$ cat config.mk
export PLATFORM = asap7
export DESIGN_NAME = mc_control
export DESIGN_NICKNAME = d
export VERILOG_FILES = /design/src/rtl/mc_control_pkg.sv /design/src/rtl/mc_control_outdec.sv /design/src/rtl/mc_control.sv
export SDC_FILE = /design/constraint.sdc
export NUM_CORES = 1
export LEC_CHECK = 0
export BUFFER_PORTS_ARGS = -buffer_cell BUFx2_ASAP7_75t_R
export CAP_MARGIN = 15
export CORE_AREA = 1 1 5.7 5.9
export CORNER = BC
export DETAILED_ROUTE_END_ITERATION = 12
export DIE_AREA = 0 0 6.7 6.9
export GPL_ROUTABILITY_DRIVEN = 0
export HOLD_SLACK_MARGIN = 2.0
export PLACE_DENSITY = 0.78
export SLEW_MARGIN = 20
export SYNTH_ARGS = -nofsm -noshare
export SYNTH_HDL_FRONTEND = slang
export SYNTH_SLANG_ARGS = --single-unit
$ cat constraint.sdc
# times in ps, capacitances in fF
create_clock -name Clk -period 131 [get_ports Clk]
set_input_delay 6.55 -clock Clk [delete_from_list [all_inputs] [get_ports Clk]]
set_output_delay 6.55 -clock Clk [all_outputs]
set_load 5 [all_outputs]
$ cat src/rtl/mc_control_pkg.sv
// Shared multicycle CPU control definitions:
// opcodes, FSM states, ALU/mux select codes.
package mc_control_pkg;

  localparam logic [5:0] OP_R    = 6'h00;
  localparam logic [5:0] OP_LW   = 6'h23;
  localparam logic [5:0] OP_SW   = 6'h2B;
  localparam logic [5:0] OP_BEQ  = 6'h04;
  localparam logic [5:0] OP_J    = 6'h02;
  localparam logic [5:0] OP_ADDI = 6'h08;

  typedef enum logic [3:0] {
    S_FETCH  = 4'd0,
    S_DECODE = 4'd1,
    S_MEMADR = 4'd2,
    S_MEMRD  = 4'd3,
    S_MEMWB  = 4'd4,
    S_MEMWR  = 4'd5,
    S_EXEC   = 4'd6,
    S_ALUWB  = 4'd7,
    S_BRANCH = 4'd8,
    S_ADDIEX = 4'd9,
    S_ADDIWB = 4'd10,
    S_JUMP   = 4'd11
  } state_t;

  localparam logic [1:0] ALU_ADD   = 2'b00;
  localparam logic [1:0] ALU_SUB   = 2'b01;
  localparam logic [1:0] ALU_FUNCT = 2'b10;

  localparam logic [1:0] SRCB_B     = 2'b00;
  localparam logic [1:0] SRCB_4     = 2'b01;
  localparam logic [1:0] SRCB_IMM   = 2'b10;
  localparam logic [1:0] SRCB_IMMSH = 2'b11;

  localparam logic [1:0] PCS_ALU = 2'b00;
  localparam logic [1:0] PCS_OUT = 2'b01;
  localparam logic [1:0] PCS_JMP = 2'b10;

  typedef struct packed {
    logic       pc_write;
    logic       pc_write_cond;
    logic       iord;
    logic       mem_read;
    logic       mem_write;
    logic       ir_write;
    logic       mem_to_reg;
    logic       reg_dst;
    logic       reg_write;
    logic       alu_src_a;
    logic [1:0] alu_src_b;
    logic [1:0] alu_op;
    logic [1:0] pc_source;
    logic       illegal;
  } ctrl_t;

endpackage

$ cat src/rtl/mc_control_outdec.sv
// State-to-control-word decoder (combinational).
// Ports: state, mem_ready in; ctrl word out.
module mc_control_outdec
  import mc_control_pkg::*;
(
  input  state_t state,
  input  logic   mem_ready,
  output ctrl_t  ctrl
);

  always_comb begin
    ctrl = '0;
    unique case (state)
      S_FETCH: begin
        ctrl.mem_read  = 1'b1;
        ctrl.alu_src_b = SRCB_4;
        ctrl.alu_op    = ALU_ADD;
        ctrl.pc_source = PCS_ALU;
        ctrl.ir_write  = mem_ready;
        ctrl.pc_write  = mem_ready;
      end
      S_DECODE: begin
        ctrl.alu_src_b = SRCB_IMMSH;
        ctrl.alu_op    = ALU_ADD;
      end
      S_MEMADR: begin
        ctrl.alu_src_a = 1'b1;
        ctrl.alu_src_b = SRCB_IMM;
      end
      S_MEMRD: begin
        ctrl.mem_read = 1'b1;
        ctrl.iord     = 1'b1;
      end
      S_MEMWB: begin
        ctrl.reg_write  = 1'b1;
        ctrl.mem_to_reg = 1'b1;
      end
      S_MEMWR: begin
        ctrl.mem_write = 1'b1;
        ctrl.iord      = 1'b1;
      end
      S_EXEC: begin
        ctrl.alu_src_a = 1'b1;
        ctrl.alu_src_b = SRCB_B;
        ctrl.alu_op    = ALU_FUNCT;
      end
      S_ALUWB: begin
        ctrl.reg_write = 1'b1;
        ctrl.reg_dst   = 1'b1;
      end
      S_BRANCH: begin
        ctrl.alu_src_a     = 1'b1;
        ctrl.alu_op        = ALU_SUB;
        ctrl.pc_write_cond = 1'b1;
        ctrl.pc_source     = PCS_OUT;
      end
      S_ADDIEX: begin
        ctrl.alu_src_a = 1'b1;
        ctrl.alu_src_b = SRCB_IMM;
      end
      S_ADDIWB: begin
        ctrl.reg_write = 1'b1;
      end
      S_JUMP: begin
        ctrl.pc_write  = 1'b1;
        ctrl.pc_source = PCS_JMP;
      end
      default: ctrl.illegal = 1'b1;
    endcase
  end

endmodule

$ cat src/rtl/mc_control.sv
// Multicycle CPU main control FSM.
// Ports: Clk, Reset, Op, MemReady in; datapath controls, State, Illegal out.
module mc_control
  import mc_control_pkg::*;
#(
  parameter int OPW = 6,
  parameter int STW = 4
) (
  input  logic           Clk,
  input  logic           Reset,
  input  logic [OPW-1:0] Op,
  input  logic           MemReady,
  output logic           PCWrite,
  output logic           PCWriteCond,
  output logic           IorD,
  output logic           MemRead,
  output logic           MemWrite,
  output logic           IRWrite,
  output logic           MemtoReg,
  output logic           RegDst,
  output logic           RegWrite,
  output logic           ALUSrcA,
  output logic [1:0]     ALUSrcB,
  output logic [1:0]     ALUOp,
  output logic [1:0]     PCSource,
  output logic [STW-1:0] State,
  output logic           Illegal
);

  state_t     state, state_n;
  ctrl_t      ctrl;
  logic [5:0] op6;
  logic       bad_op;

  assign op6 = 6'(Op);

  always_ff @(posedge Clk or posedge Reset) begin
    if (Reset) state <= S_FETCH;
    else       state <= state_n;
  end

  always_comb begin
    state_n = state;
    bad_op  = 1'b0;
    unique case (state)
      S_FETCH:  if (MemReady) state_n = S_DECODE;
      S_DECODE: begin
        unique case (op6)
          OP_LW,
          OP_SW:   state_n = S_MEMADR;
          OP_R:    state_n = S_EXEC;
          OP_BEQ:  state_n = S_BRANCH;
          OP_ADDI: state_n = S_ADDIEX;
          OP_J:    state_n = S_JUMP;
          default: begin
            state_n = S_FETCH;
            bad_op  = 1'b1;
          end
        endcase
      end
      S_MEMADR: state_n = (op6 == OP_SW) ? S_MEMWR : S_MEMRD;
      S_MEMRD:  if (MemReady) state_n = S_MEMWB;
      S_MEMWR:  if (MemReady) state_n = S_FETCH;
      S_EXEC:   state_n = S_ALUWB;
      S_ADDIEX: state_n = S_ADDIWB;
      default:  state_n = S_FETCH;
    endcase
  end

  mc_control_outdec u_outdec (
    .state     (state),
    .mem_ready (MemReady),
    .ctrl      (ctrl)
  );

  // Reset forces FETCH, but its strobes must stay quiet until release.
  assign PCWrite     = ctrl.pc_write & ~Reset;
  assign PCWriteCond = ctrl.pc_write_cond & ~Reset;
  assign MemRead     = ctrl.mem_read & ~Reset;
  assign MemWrite    = ctrl.mem_write & ~Reset;
  assign IRWrite     = ctrl.ir_write & ~Reset;
  assign RegWrite    = ctrl.reg_write & ~Reset;
  assign Illegal     = (ctrl.illegal | bad_op) & ~Reset;

  assign IorD     = ctrl.iord;
  assign MemtoReg = ctrl.mem_to_reg;
  assign RegDst   = ctrl.reg_dst;
  assign ALUSrcA  = ctrl.alu_src_a;
  assign ALUSrcB  = ctrl.alu_src_b;
  assign ALUOp    = ctrl.alu_op;
  assign PCSource = ctrl.pc_source;
  assign State    = STW'(state);

endmodule

==> results.ini, run 1 <==
[cts]
htreeDepth = 1
clock_latency_ps = 26
cts_buffer_depth = 2
clk_pin_slew_ps = 8
clockRootBuffer = BUFx2
clkSinkCount = 4
cts_buffers = 3
cts_tree = done

[timing]
slew_headroom = 0.895
setup_ws_ps = -43.1
worstMarginPinSlew_ps = 33.5
finalCritPeriodShare = 1.33
setup_violations = 23
drv_slew = 0
layout_min_cycle_time_ps = 174
rsz0062_at_grt = true
fin_skew_ps = 1.18
hold_viol_final = 0
max_freq_mhz = 5740

[pwr]
intPower_mw = 0.627
p_sw_frac = 0.436
p_per_area_nw_per_um2 = 65400
clkPwrFrac = 0.045
peakVddDrop_mv = 24.0
p_seq_frac = 0.071
pwr-share-comb = 0.884
p_sw_mw = 0.484
p_leak_nw = 13.5

[route]
route.detailed.drc = 0
detail_route.first_pass.iterations = 2
drtAntennaViolNets = 0
vias_per_cell = 6.28
routedWlPerCell_um = 1.87
vias = 1081
drt_iter0_drc = 53
routed_wl_um = 322

[place]
place.port_buffers = 29
dp_cells = 155
dp_hpwl_um = 197

[floorplan]
initial_core_util = 0.431
rows = 17
die_h_um = 6.90
pin_count = 30
dieArea_um2 = 46.2
coreArea_um2 = 21.3
die_w_um = 6.70

[worst_setup_path]
cpMostUsedCell = OA21x2
critical_path_arrival_ps = 168
r2r_end = State[1]
crit_fanout = 7
crit_buf_inv = 2
path_class = reg -> out
end_kind = output pin
critical_path.slowest_cell = DFFASRHQNx1
path_delay_family = flip-flops
crit_chain = BUFx3, AND3x1, OA21x2, OA21x2, BUFx6f
reg2reg_depth = 6
required_ps = 124
critPathMaxStageDelay_ps = 50
cp-start-kind = flop
reg2reg_from = State[2]
rrSetupSlack_ps = -34

[outcome]
failed_checks = setup timing
status = finished, violations left

[job]
cap_violations = 0

[logic_synthesis]
syn_inst = 80
ys_seq_area_frac = 0.165
yosysTopAreaCell = DFFASRHQNx1
ys_types = 32
ys_seq_elements = 4
synth.top_cell.area_share = 0.165
yosysWarnings = 1
yosys-top-cells-area = DFFASRHQNx1, AND3x1, AND4x1
avgSynthCellArea_um2 = 0.115
synthesis.area_um2 = 9.19

[grt]
grt_use_m2 = 0.148
grt_pass1_vias = 997
busiest_layer = M3
grt_usage = 0.0830
grt_use_m3 = 0.181
grt-ovfl-total = 0
grt_max_degree = 10
grt_pass1_wl_um = 469
gr-usage-m4 = 0.0331

[cells_and_area]
layout.cells.non_filler = 172
largest_register_ffs = 4
finalNetCount = 149
area_delta_synth_final_pct = 84.9
drive_gt1_frac = 0.717
utilization = 0.797
antenna_cells = 0

[worst_hold_path]
holdCritPathClass = in -> async

## Yosys cell counts
cell and n:
AO33x2 1, XOR2x1 1, OA21x2 6, INVx4 1
AO21x1 4, BUFx6f 2, INVx1 2, OAI21x1 1
NOR3x1 1, INVx2 3, AND2x2 6, XOR2x2 2
BUFx4f 1, BUFx3 1, XNOR2x2 1, AND3x4 1
OA22x2 2, AO32x1 1, AOI21x1 1, OAI22x1 1
OR3x1 2, BUFx2 3, NOR2x1 5, NAND2x1 1
OR2x2 1, OR4x1 1, AND4x1 6, OA211x2 5
DFFASRHQNx1 4, INVx3 1, TIEHIx1 1, AND3x1 11
## worst max-delay path by stage
stage / startpoint / to / cells after the start
final: State[3] / RegWrite / 5
after CTS: State[0] / Illegal / 6
after floorplan: State[1] / PCWrite / 4
after detailed placement: State[2] / State[2] / 5
after global routing: State[0] / Illegal / 6
after global placement: State[2] / State[0] / 5
## cells in the final DEF, fill, tap and decap left out, types with 3 or more instances in the layout
| cell | count |
|---|---|
| AND2x4 | 4 |
| AND3x1 | 7 |
| AND3x4 | 4 |
| AND4x1 | 5 |
| AO21x1 | 3 |
| BUFx2 | 13 |
| BUFx3 | 25 |
| BUFx6f | 24 |
| DFFASRHQNx1 | 4 |
| NOR2x1 | 4 |
| OA211x2 | 5 |
| OA21x2 | 6 |
| TIEHIx1 | 4 |
## worst reg2reg max path: cells and delay by family, from the launching register on
kind | cells | stage delay [ps]
AOI/OAI and AO/OA | 2 | 31
buffers and inverters | 2 | 36
DFF | 1 | 45
xor gates and xnor gates | 1 | 20
and+or+nand+nor | 1 | 20
## power by group through the flow
stage               Combinational (mW)  Sequential (mW)  Clock [mW]
finish                           0.983           0.0785      0.0501
global route                      1.00           0.0792      0.0526
CTS                              0.921           0.0780      0.0492
detailed placement               0.736           0.0756           0
global placement                 0.732           0.0754           0
floorplan                        0.562           0.0778           0
## through the flow
stage	hold slack (ps)	setup WS [ps]	total power, mW	area, um^2	TNS, ps
3_3_place_gp	25.9	-17.2	0.807	13.7	-148
2_1_floorplan	1.61	-16.6	0.640	9.81	-86.1
3_5_place_dp	26.4	-18.7	0.811	13.7	-164
4_1_cts	6.60	-39.6	1.05	16.4	-579
6_report	7.05	-43.1	1.11	17.0	-623
5_1_grt	6.81	-46.3	1.13	17.0	-700
## logic make-up after synthesis
kind of cell / count (synthesis) / share of synthesized area
other cells: 1 / 0.00476
xor+xnor: 4 / 0.0714
simple gates: 35 / 0.365
flops: 4 / 0.165
buf+inv: 14 / 0.124
compound gates: 22 / 0.270
## per-layer routing
| layer | vias up | part of all wire | wire, um |
|---|---|---|---|
| M3 | 79 | 0.56 | 180 |
| M4 | 23 | 0.084 | 27 |
| M6 | 0 | 0 | 0 |
| M5 | 0 | 0.043 | 14 |
| M1 | 399 | - | - |
| M7 | - | 0 | 0 |
| M2 | 580 | 0.31 | 99 |
## area by class of cell
type / count / area, um^2
Sequential cell: 4 / 1.52
Multi-Input combinational cell: 61 / 7.17
Clock buffer: 3 / 0.219
Timing Repair Buffer: 59 / 6.42
Fill cell: 93 / 4.33
Tie cell: 4 / 0.175
Inverter: 7 / 0.496
Tap cell: 34 / 0.991
## repair_timing
item,in CTS,in global routing
hold buffers,1,0
gates cloned,2,0
pin swaps,10,7
endpoints found under the setup margin,23,24
endpoints found under the hold margin,4,0
setup buffers,10,1
resized for setup,51,15
No activity file was read; power rests on OpenSTA's default activity.
==> run 2: changes to the inputs <==
--- a/config.mk
+++ b/config.mk
@@ -13,7 +13,7 @@
 export DIE_AREA = 0 0 6.7 6.9
 export GPL_ROUTABILITY_DRIVEN = 0
 export HOLD_SLACK_MARGIN = 2.0
-export PLACE_DENSITY = 0.78
+export PLACE_DENSITY = 0.75
 export SLEW_MARGIN = 20
 export SYNTH_ARGS = -nofsm -noshare
 export SYNTH_HDL_FRONTEND = slang
==> run 2 against run 1 <==
Net effect:
- the run still ends with setup timing unresolved
- critical path depth stayed put
- register-to-register slack lost 2 ps
- core utilization down 0.96 points
- cell count grew 2.3%
- non-clock buffer count grew 4
- flip-flop and latch count did not move
- via count fell by 3.1%
- clock skew is 0.43 ps higher
- total power decreased by 0.28%
- count of clock-buffer cells in the layout did not move
- worst setup slack gained 1.7 ps
==> results.ini, run 2 (synthesis results as in run 1) <==
[outcome]
status = finished, violations left
failed_checks = setup timing

[worst_setup_path]
critical_path_arrival_ps = 166
path_class = reg -> out
critical_path.slowest_cell = DFFASRHQNx1
cp-start-kind = flop
cp-endpoint = PCWrite
end_kind = output pin
path_delay_family = simple AND/OR/NAND/NOR gates
reg2reg_depth = 7
critPathMaxStageDelay_ps = 45
rrSetupSlack_ps = -35
path_depth = 5
crit_start = State[1]
crit_buf_inv = 2
crit_chain = BUFx6f, AND2x2, AND4x2, AO21x2, BUFx3
required_ps = 124
r2r_end = State[1]
reg2reg_from = State[2]
crit_fanout = 5

[cells_and_area]
finalNetCount = 153
area_delta_synth_final_pct = 82.7
mostFrequentLayoutCell = BUFx3
drive_gt1_frac = 0.718
utilization = 0.787
seq_area_um2 = 1.52
fill_cells = 100
antenna_cells = 0
multi_input_area_um2 = 6.95
final_cell_mix = BUFx3, BUFx6f, BUFx2
largest_register_ffs = 4

[route]
top_layer_used = M5
routed_wl_um = 302
drt-m2-wl_um = 98
drt_iter0_drc = 23
routedWlPerCell_um = 1.72
dr_wl_m3_um = 161
m4_length_um = 26
detail_route.first_pass.iterations = 3
route.detailed.drc = 0
drtAntennaViolNets = 0
vias = 1048
vias_per_cell = 5.95

[floorplan]
pin_count = 30
die_w_um = 6.70
dieArea_um2 = 46.2
initial_core_util = 0.431
coreArea_um2 = 21.3
rows = 17
die_h_um = 6.90

[cts]
clock_latency_ps = 25
cts_buffers = 3
cts_tree = done
cts_buffer_depth = 2
clk_pin_slew_ps = 9
htreeDepth = 1
clkSinkCount = 4
clockRootBuffer = BUFx2

[timing]
finalCritPeriodShare = 1.32
drv_slew = 0
setup_violations = 23
layout_min_cycle_time_ps = 172
worstMarginPinSlew_ps = 38.4
hold_viol_final = 0
fin_skew_ps = 1.61
max_freq_mhz = 5800
timing.hold.ws_ps = 5.90
setup_ws_ps = -41.4
slew_headroom = 0.880
rsz0062_at_grt = true

[pwr]
p_per_area_nw_per_um2 = 66000
peakVddDrop_mv = 23.6
power.total_mw = 1.11
p_leak_nw = 13.0

[grt]
grt-ovfl-total = 0
grt_pass1_vias = 1018
grt_pass1_wl_um = 452
grt_max_degree = 10
grt_usage = 0.0775

[worst_hold_path]
holdCritPathClass = in -> async

[place]
pre_cts_slack_ps = -18.1
place.port_buffers = 29
dp_hpwl_um = 193

[job]
cap_violations = 0

==> run 2: cell types whose count changed in the layout (fill, tap and decap cells not counted), sizes merged <==
cell and change:
BUF +4
==> run 2: cell type report <==
type / instances / share of cell area
inverter: 7 / 0.0304
sequential: 4 / 0.0904
multi-input combinational: 61 / 0.414
timing repair buffer: 63 / 0.382
clock buffer: 3 / 0.0130
tap: 34 / 0.0591
tie: 4 / 0.0104
==> run 2: worst min path at each step <==
stage,cells past startpoint,start,to,slack (ps)
floorplan,1,Reset,State[0],2
global placement,3,Reset,State[2],27
detailed placement,3,Reset,State[0],27
CTS,4,Reset,State[0],6
global route,4,Reset,State[0],7
finish,4,Reset,State[0],6
==> run 2: where the power goes <==
| group | switching (mW) | leakage [nW] | total, mW | internal [mW] |
|---|---|---|---|---|
| clock network | 0.0192 | 0.130 | 0.0494 | 0.0302 |
| logic | 0.445 | 12.5 | 0.980 | 0.535 |
| registers | 0.0130 | 0.440 | 0.0789 | 0.0659 |
| total | 0.477 | 13.0 | 1.11 | 0.631 |
==> run 2: timing repair <==
action / in CTS / in global routing
endpoints found under the hold margin: 4 / 0
endpoints found under the setup margin: 22 / 23
resized for setup: 49 / 4
pin swaps: 8 / 7
cloned: 2 / 0
setup buffers: 11 / 4
hold buffers: 1 / 0
==> run 2: metrics by stage <==
stage / instances / TNS, ps / area, um^2
3_3_place_gp: 157 / -138 / 13.9
3_5_place_dp: 157 / -159 / 13.9
4_1_cts: 173 / -587 / 16.4
2_1_floorplan: 83 / -86.1 / 9.81
6_report: 176 / -640 / 16.8
5_1_grt: 176 / -698 / 16.8
==> run 2: worst min-delay path, stage by stage <==
cell,delay (ps)
BUFx2,10
BUFx2,13
INVx2,5
BUFx3,17
==> run 2: metal layers <==
layer,GRT usage,vias up
M5,0.0325,0
M3,0.175,75
M6,0,0
M2,0.145,545
M1,-,407
M7,0,-
M4,0.0198,21
==> run 3: changes to the inputs <==
==> constraint.sdc (replaced) <==
# times in ps, capacitances in fF
create_clock -name Clk -period 150 [get_ports Clk]
set_input_delay 7.5 -clock Clk [delete_from_list [all_inputs] [get_ports Clk]]
set_output_delay 7.5 -clock Clk [all_outputs]
set_load 5 [all_outputs]
==> run 3 against run 2 <==
Net effect:
- core utilization fell by 3.5 points
- cell count decreased by 5.1%
- first-iteration DRC count decreased by 35%
- clock skew fell by 0.76 ps
- count of clock-buffer cells in the layout did not move
- combinational power decreased by 19%
- final area decreased by 4.4%
- die area is the same
- critical path depth is the same
- the run still ends with setup timing unresolved
- global-route usage fell by 0.24 points
- largest power group unchanged
==> results.ini, run 3 (synthesis results as in run 1) <==
[cells_and_area]
drive_gt1_frac = 0.684
seq_area_um2 = 1.52
area_delta_synth_final_pct = 74.6
largest_register_ffs = 4
antenna_cells = 0
multi_input_area_um2 = 6.98
mostFrequentLayoutCell = BUFx6f
final_cell_mix = BUFx6f, BUFx3, BUFx2
fin_area_um2 = 16.0
utilization = 0.752
fill_cells = 107
finalNetCount = 144

[floorplan]
die_h_um = 6.90
die_w_um = 6.70
coreArea_um2 = 21.3
pin_count = 30
dieArea_um2 = 46.2
initial_core_util = 0.431
rows = 17

[grt]
grt_max_degree = 11
grt_pass1_wl_um = 452
grt-ovfl-total = 0
grt_pass1_vias = 1016
grt_usage = 0.0751

[pwr]
clkPwrFrac = 0.047
p_per_area_nw_per_um2 = 56200
pwr-share-comb = 0.880
p_sw_mw = 0.391
p_leak_nw = 12.3
power.total_mw = 0.902
peakVddDrop_mv = 21.4
intPower_mw = 0.511
p_seq_frac = 0.073
p_sw_frac = 0.434

[timing]
slew_headroom = 0.873
max_freq_mhz = 5770
setup_violations = 19
hold_viol_final = 0
setup_ws_ps = -23.2
drv_slew = 0
fin_skew_ps = 0.846
finalCritPeriodShare = 1.15
worstMarginPinSlew_ps = 40.7
layout_min_cycle_time_ps = 173
rsz0062_at_grt = true

[route]
detail_route.first_pass.iterations = 2
route.detailed.drc = 0
routed_wl_um = 278
vias_per_cell = 6.09
drtAntennaViolNets = 0
vias = 1017
routedWlPerCell_um = 1.66
drt_iter0_drc = 15

[worst_setup_path]
crit_fanout = 6
cp-start-kind = flop
path_class = reg -> out
critical_path_arrival_ps = 166
required_ps = 143
rrSetupSlack_ps = -15
end_kind = output pin

[cts]
clock_latency_ps = 25
clkSinkCount = 4
cts_buffers = 3
cts_buffer_depth = 2
cts_tree = done
clk_pin_slew_ps = 7
htreeDepth = 1
clockRootBuffer = BUFx2

[job]
cap_violations = 0

[outcome]
failed_checks = setup timing
status = finished, violations left

[place]
place.port_buffers = 29
placed_cell_area_um2 = 13.0
dp_hpwl_um = 189

[worst_hold_path]
holdCritPathClass = in -> async

-- run 3: changes by cell type in the layout (fill, tap and decap cells not counted) --
cell | before | now
AND2x2 | 3 | 2
AND2x4 | 3 | 4
AND3x1 | 7 | 9
AND3x2 | 2 | 0
BUFx3 | 30 | 19
BUFx4f | 0 | 1
BUFx6f | 19 | 20
INVx3 | 0 | 2
INVx5 | 1 | 0
INVx6 | 1 | 0
-- run 3: metrics by stage --
step	setup WS, ps	hold slack, ps	instances	TNS (ps)
2_1_floorplan	0.384	2.05	83	0
3_3_place_gp	0.856	17.7	149	0
3_5_place_dp	-2.72	17.7	149	-6.81
4_1_cts	-21.9	11.0	166	-181
5_1_grt	-26.6	11.9	167	-285
6_report	-23.2	10.9	167	-221
-- run 3: routing by layer --
layer | part of all wire | routed length, um | GRT usage | vias up
M7 | 0 | 0 | 0 | -
M1 | - | - | - | 389
M5 | 0.032 | 9 | 0.0252 | 0
M3 | 0.53 | 148 | 0.176 | 72
M4 | 0.11 | 31 | 0.0179 | 12
M2 | 0.32 | 88 | 0.139 | 544
M6 | 0 | 0 | 0 | 0
-- run 3: what timing repair did --
| item | 4_1_cts | 5_1_grt |
|---|---|---|
| resized for setup | 48 | 2 |
| endpoints found under the setup margin | 18 | 20 |
| endpoints found under the hold margin | 4 | 0 |
| pin swaps | 15 | 4 |
| cloned | 0 | 0 |
| hold buffers | 2 | 0 |
| setup buffers | 12 | 1 |
-- run 3: power by group through the flow --
stage	combinational, mW	clock, mW	sequential (mW)
2_1_floorplan	0.479	0	0.0675
3_3_place_gp	0.596	0	0.0659
3_5_place_dp	0.601	0	0.0660
4_1_cts	0.772	0.0423	0.0655
5_1_grt	0.815	0.0434	0.0667
6_report	0.794	0.0424	0.0658
-- run 3: area by class of cell --
cell class,instances,area share
tie cells,4,0.0109
flip-flops and latches,4,0.0945
well taps,34,0.0618
inverters,7,0.0273
multi-input cells,61,0.435
clock buffers,3,0.0136
repair buffers,54,0.356
-- run 3: worst paths after layout --
path,startpoint,endpoint,cells past startpoint
setup / recovery,State[3],RegWrite,5
hold / removal,Reset,State[1],4
setup reg to reg,State[2],State[2],6
hold reg to reg,State[1],State[1],3
max in group asynchronous,Reset,State[3],4
min in group Clk,Op[2],State[3],3
-- run 3: critical path, stage by stage (launching register included) --
cell         delay [ps]
DFFASRHQNx1          53
BUFx3                23
AND3x1               18
OA21x2               15
OA21x2               16
BUFx6f               14
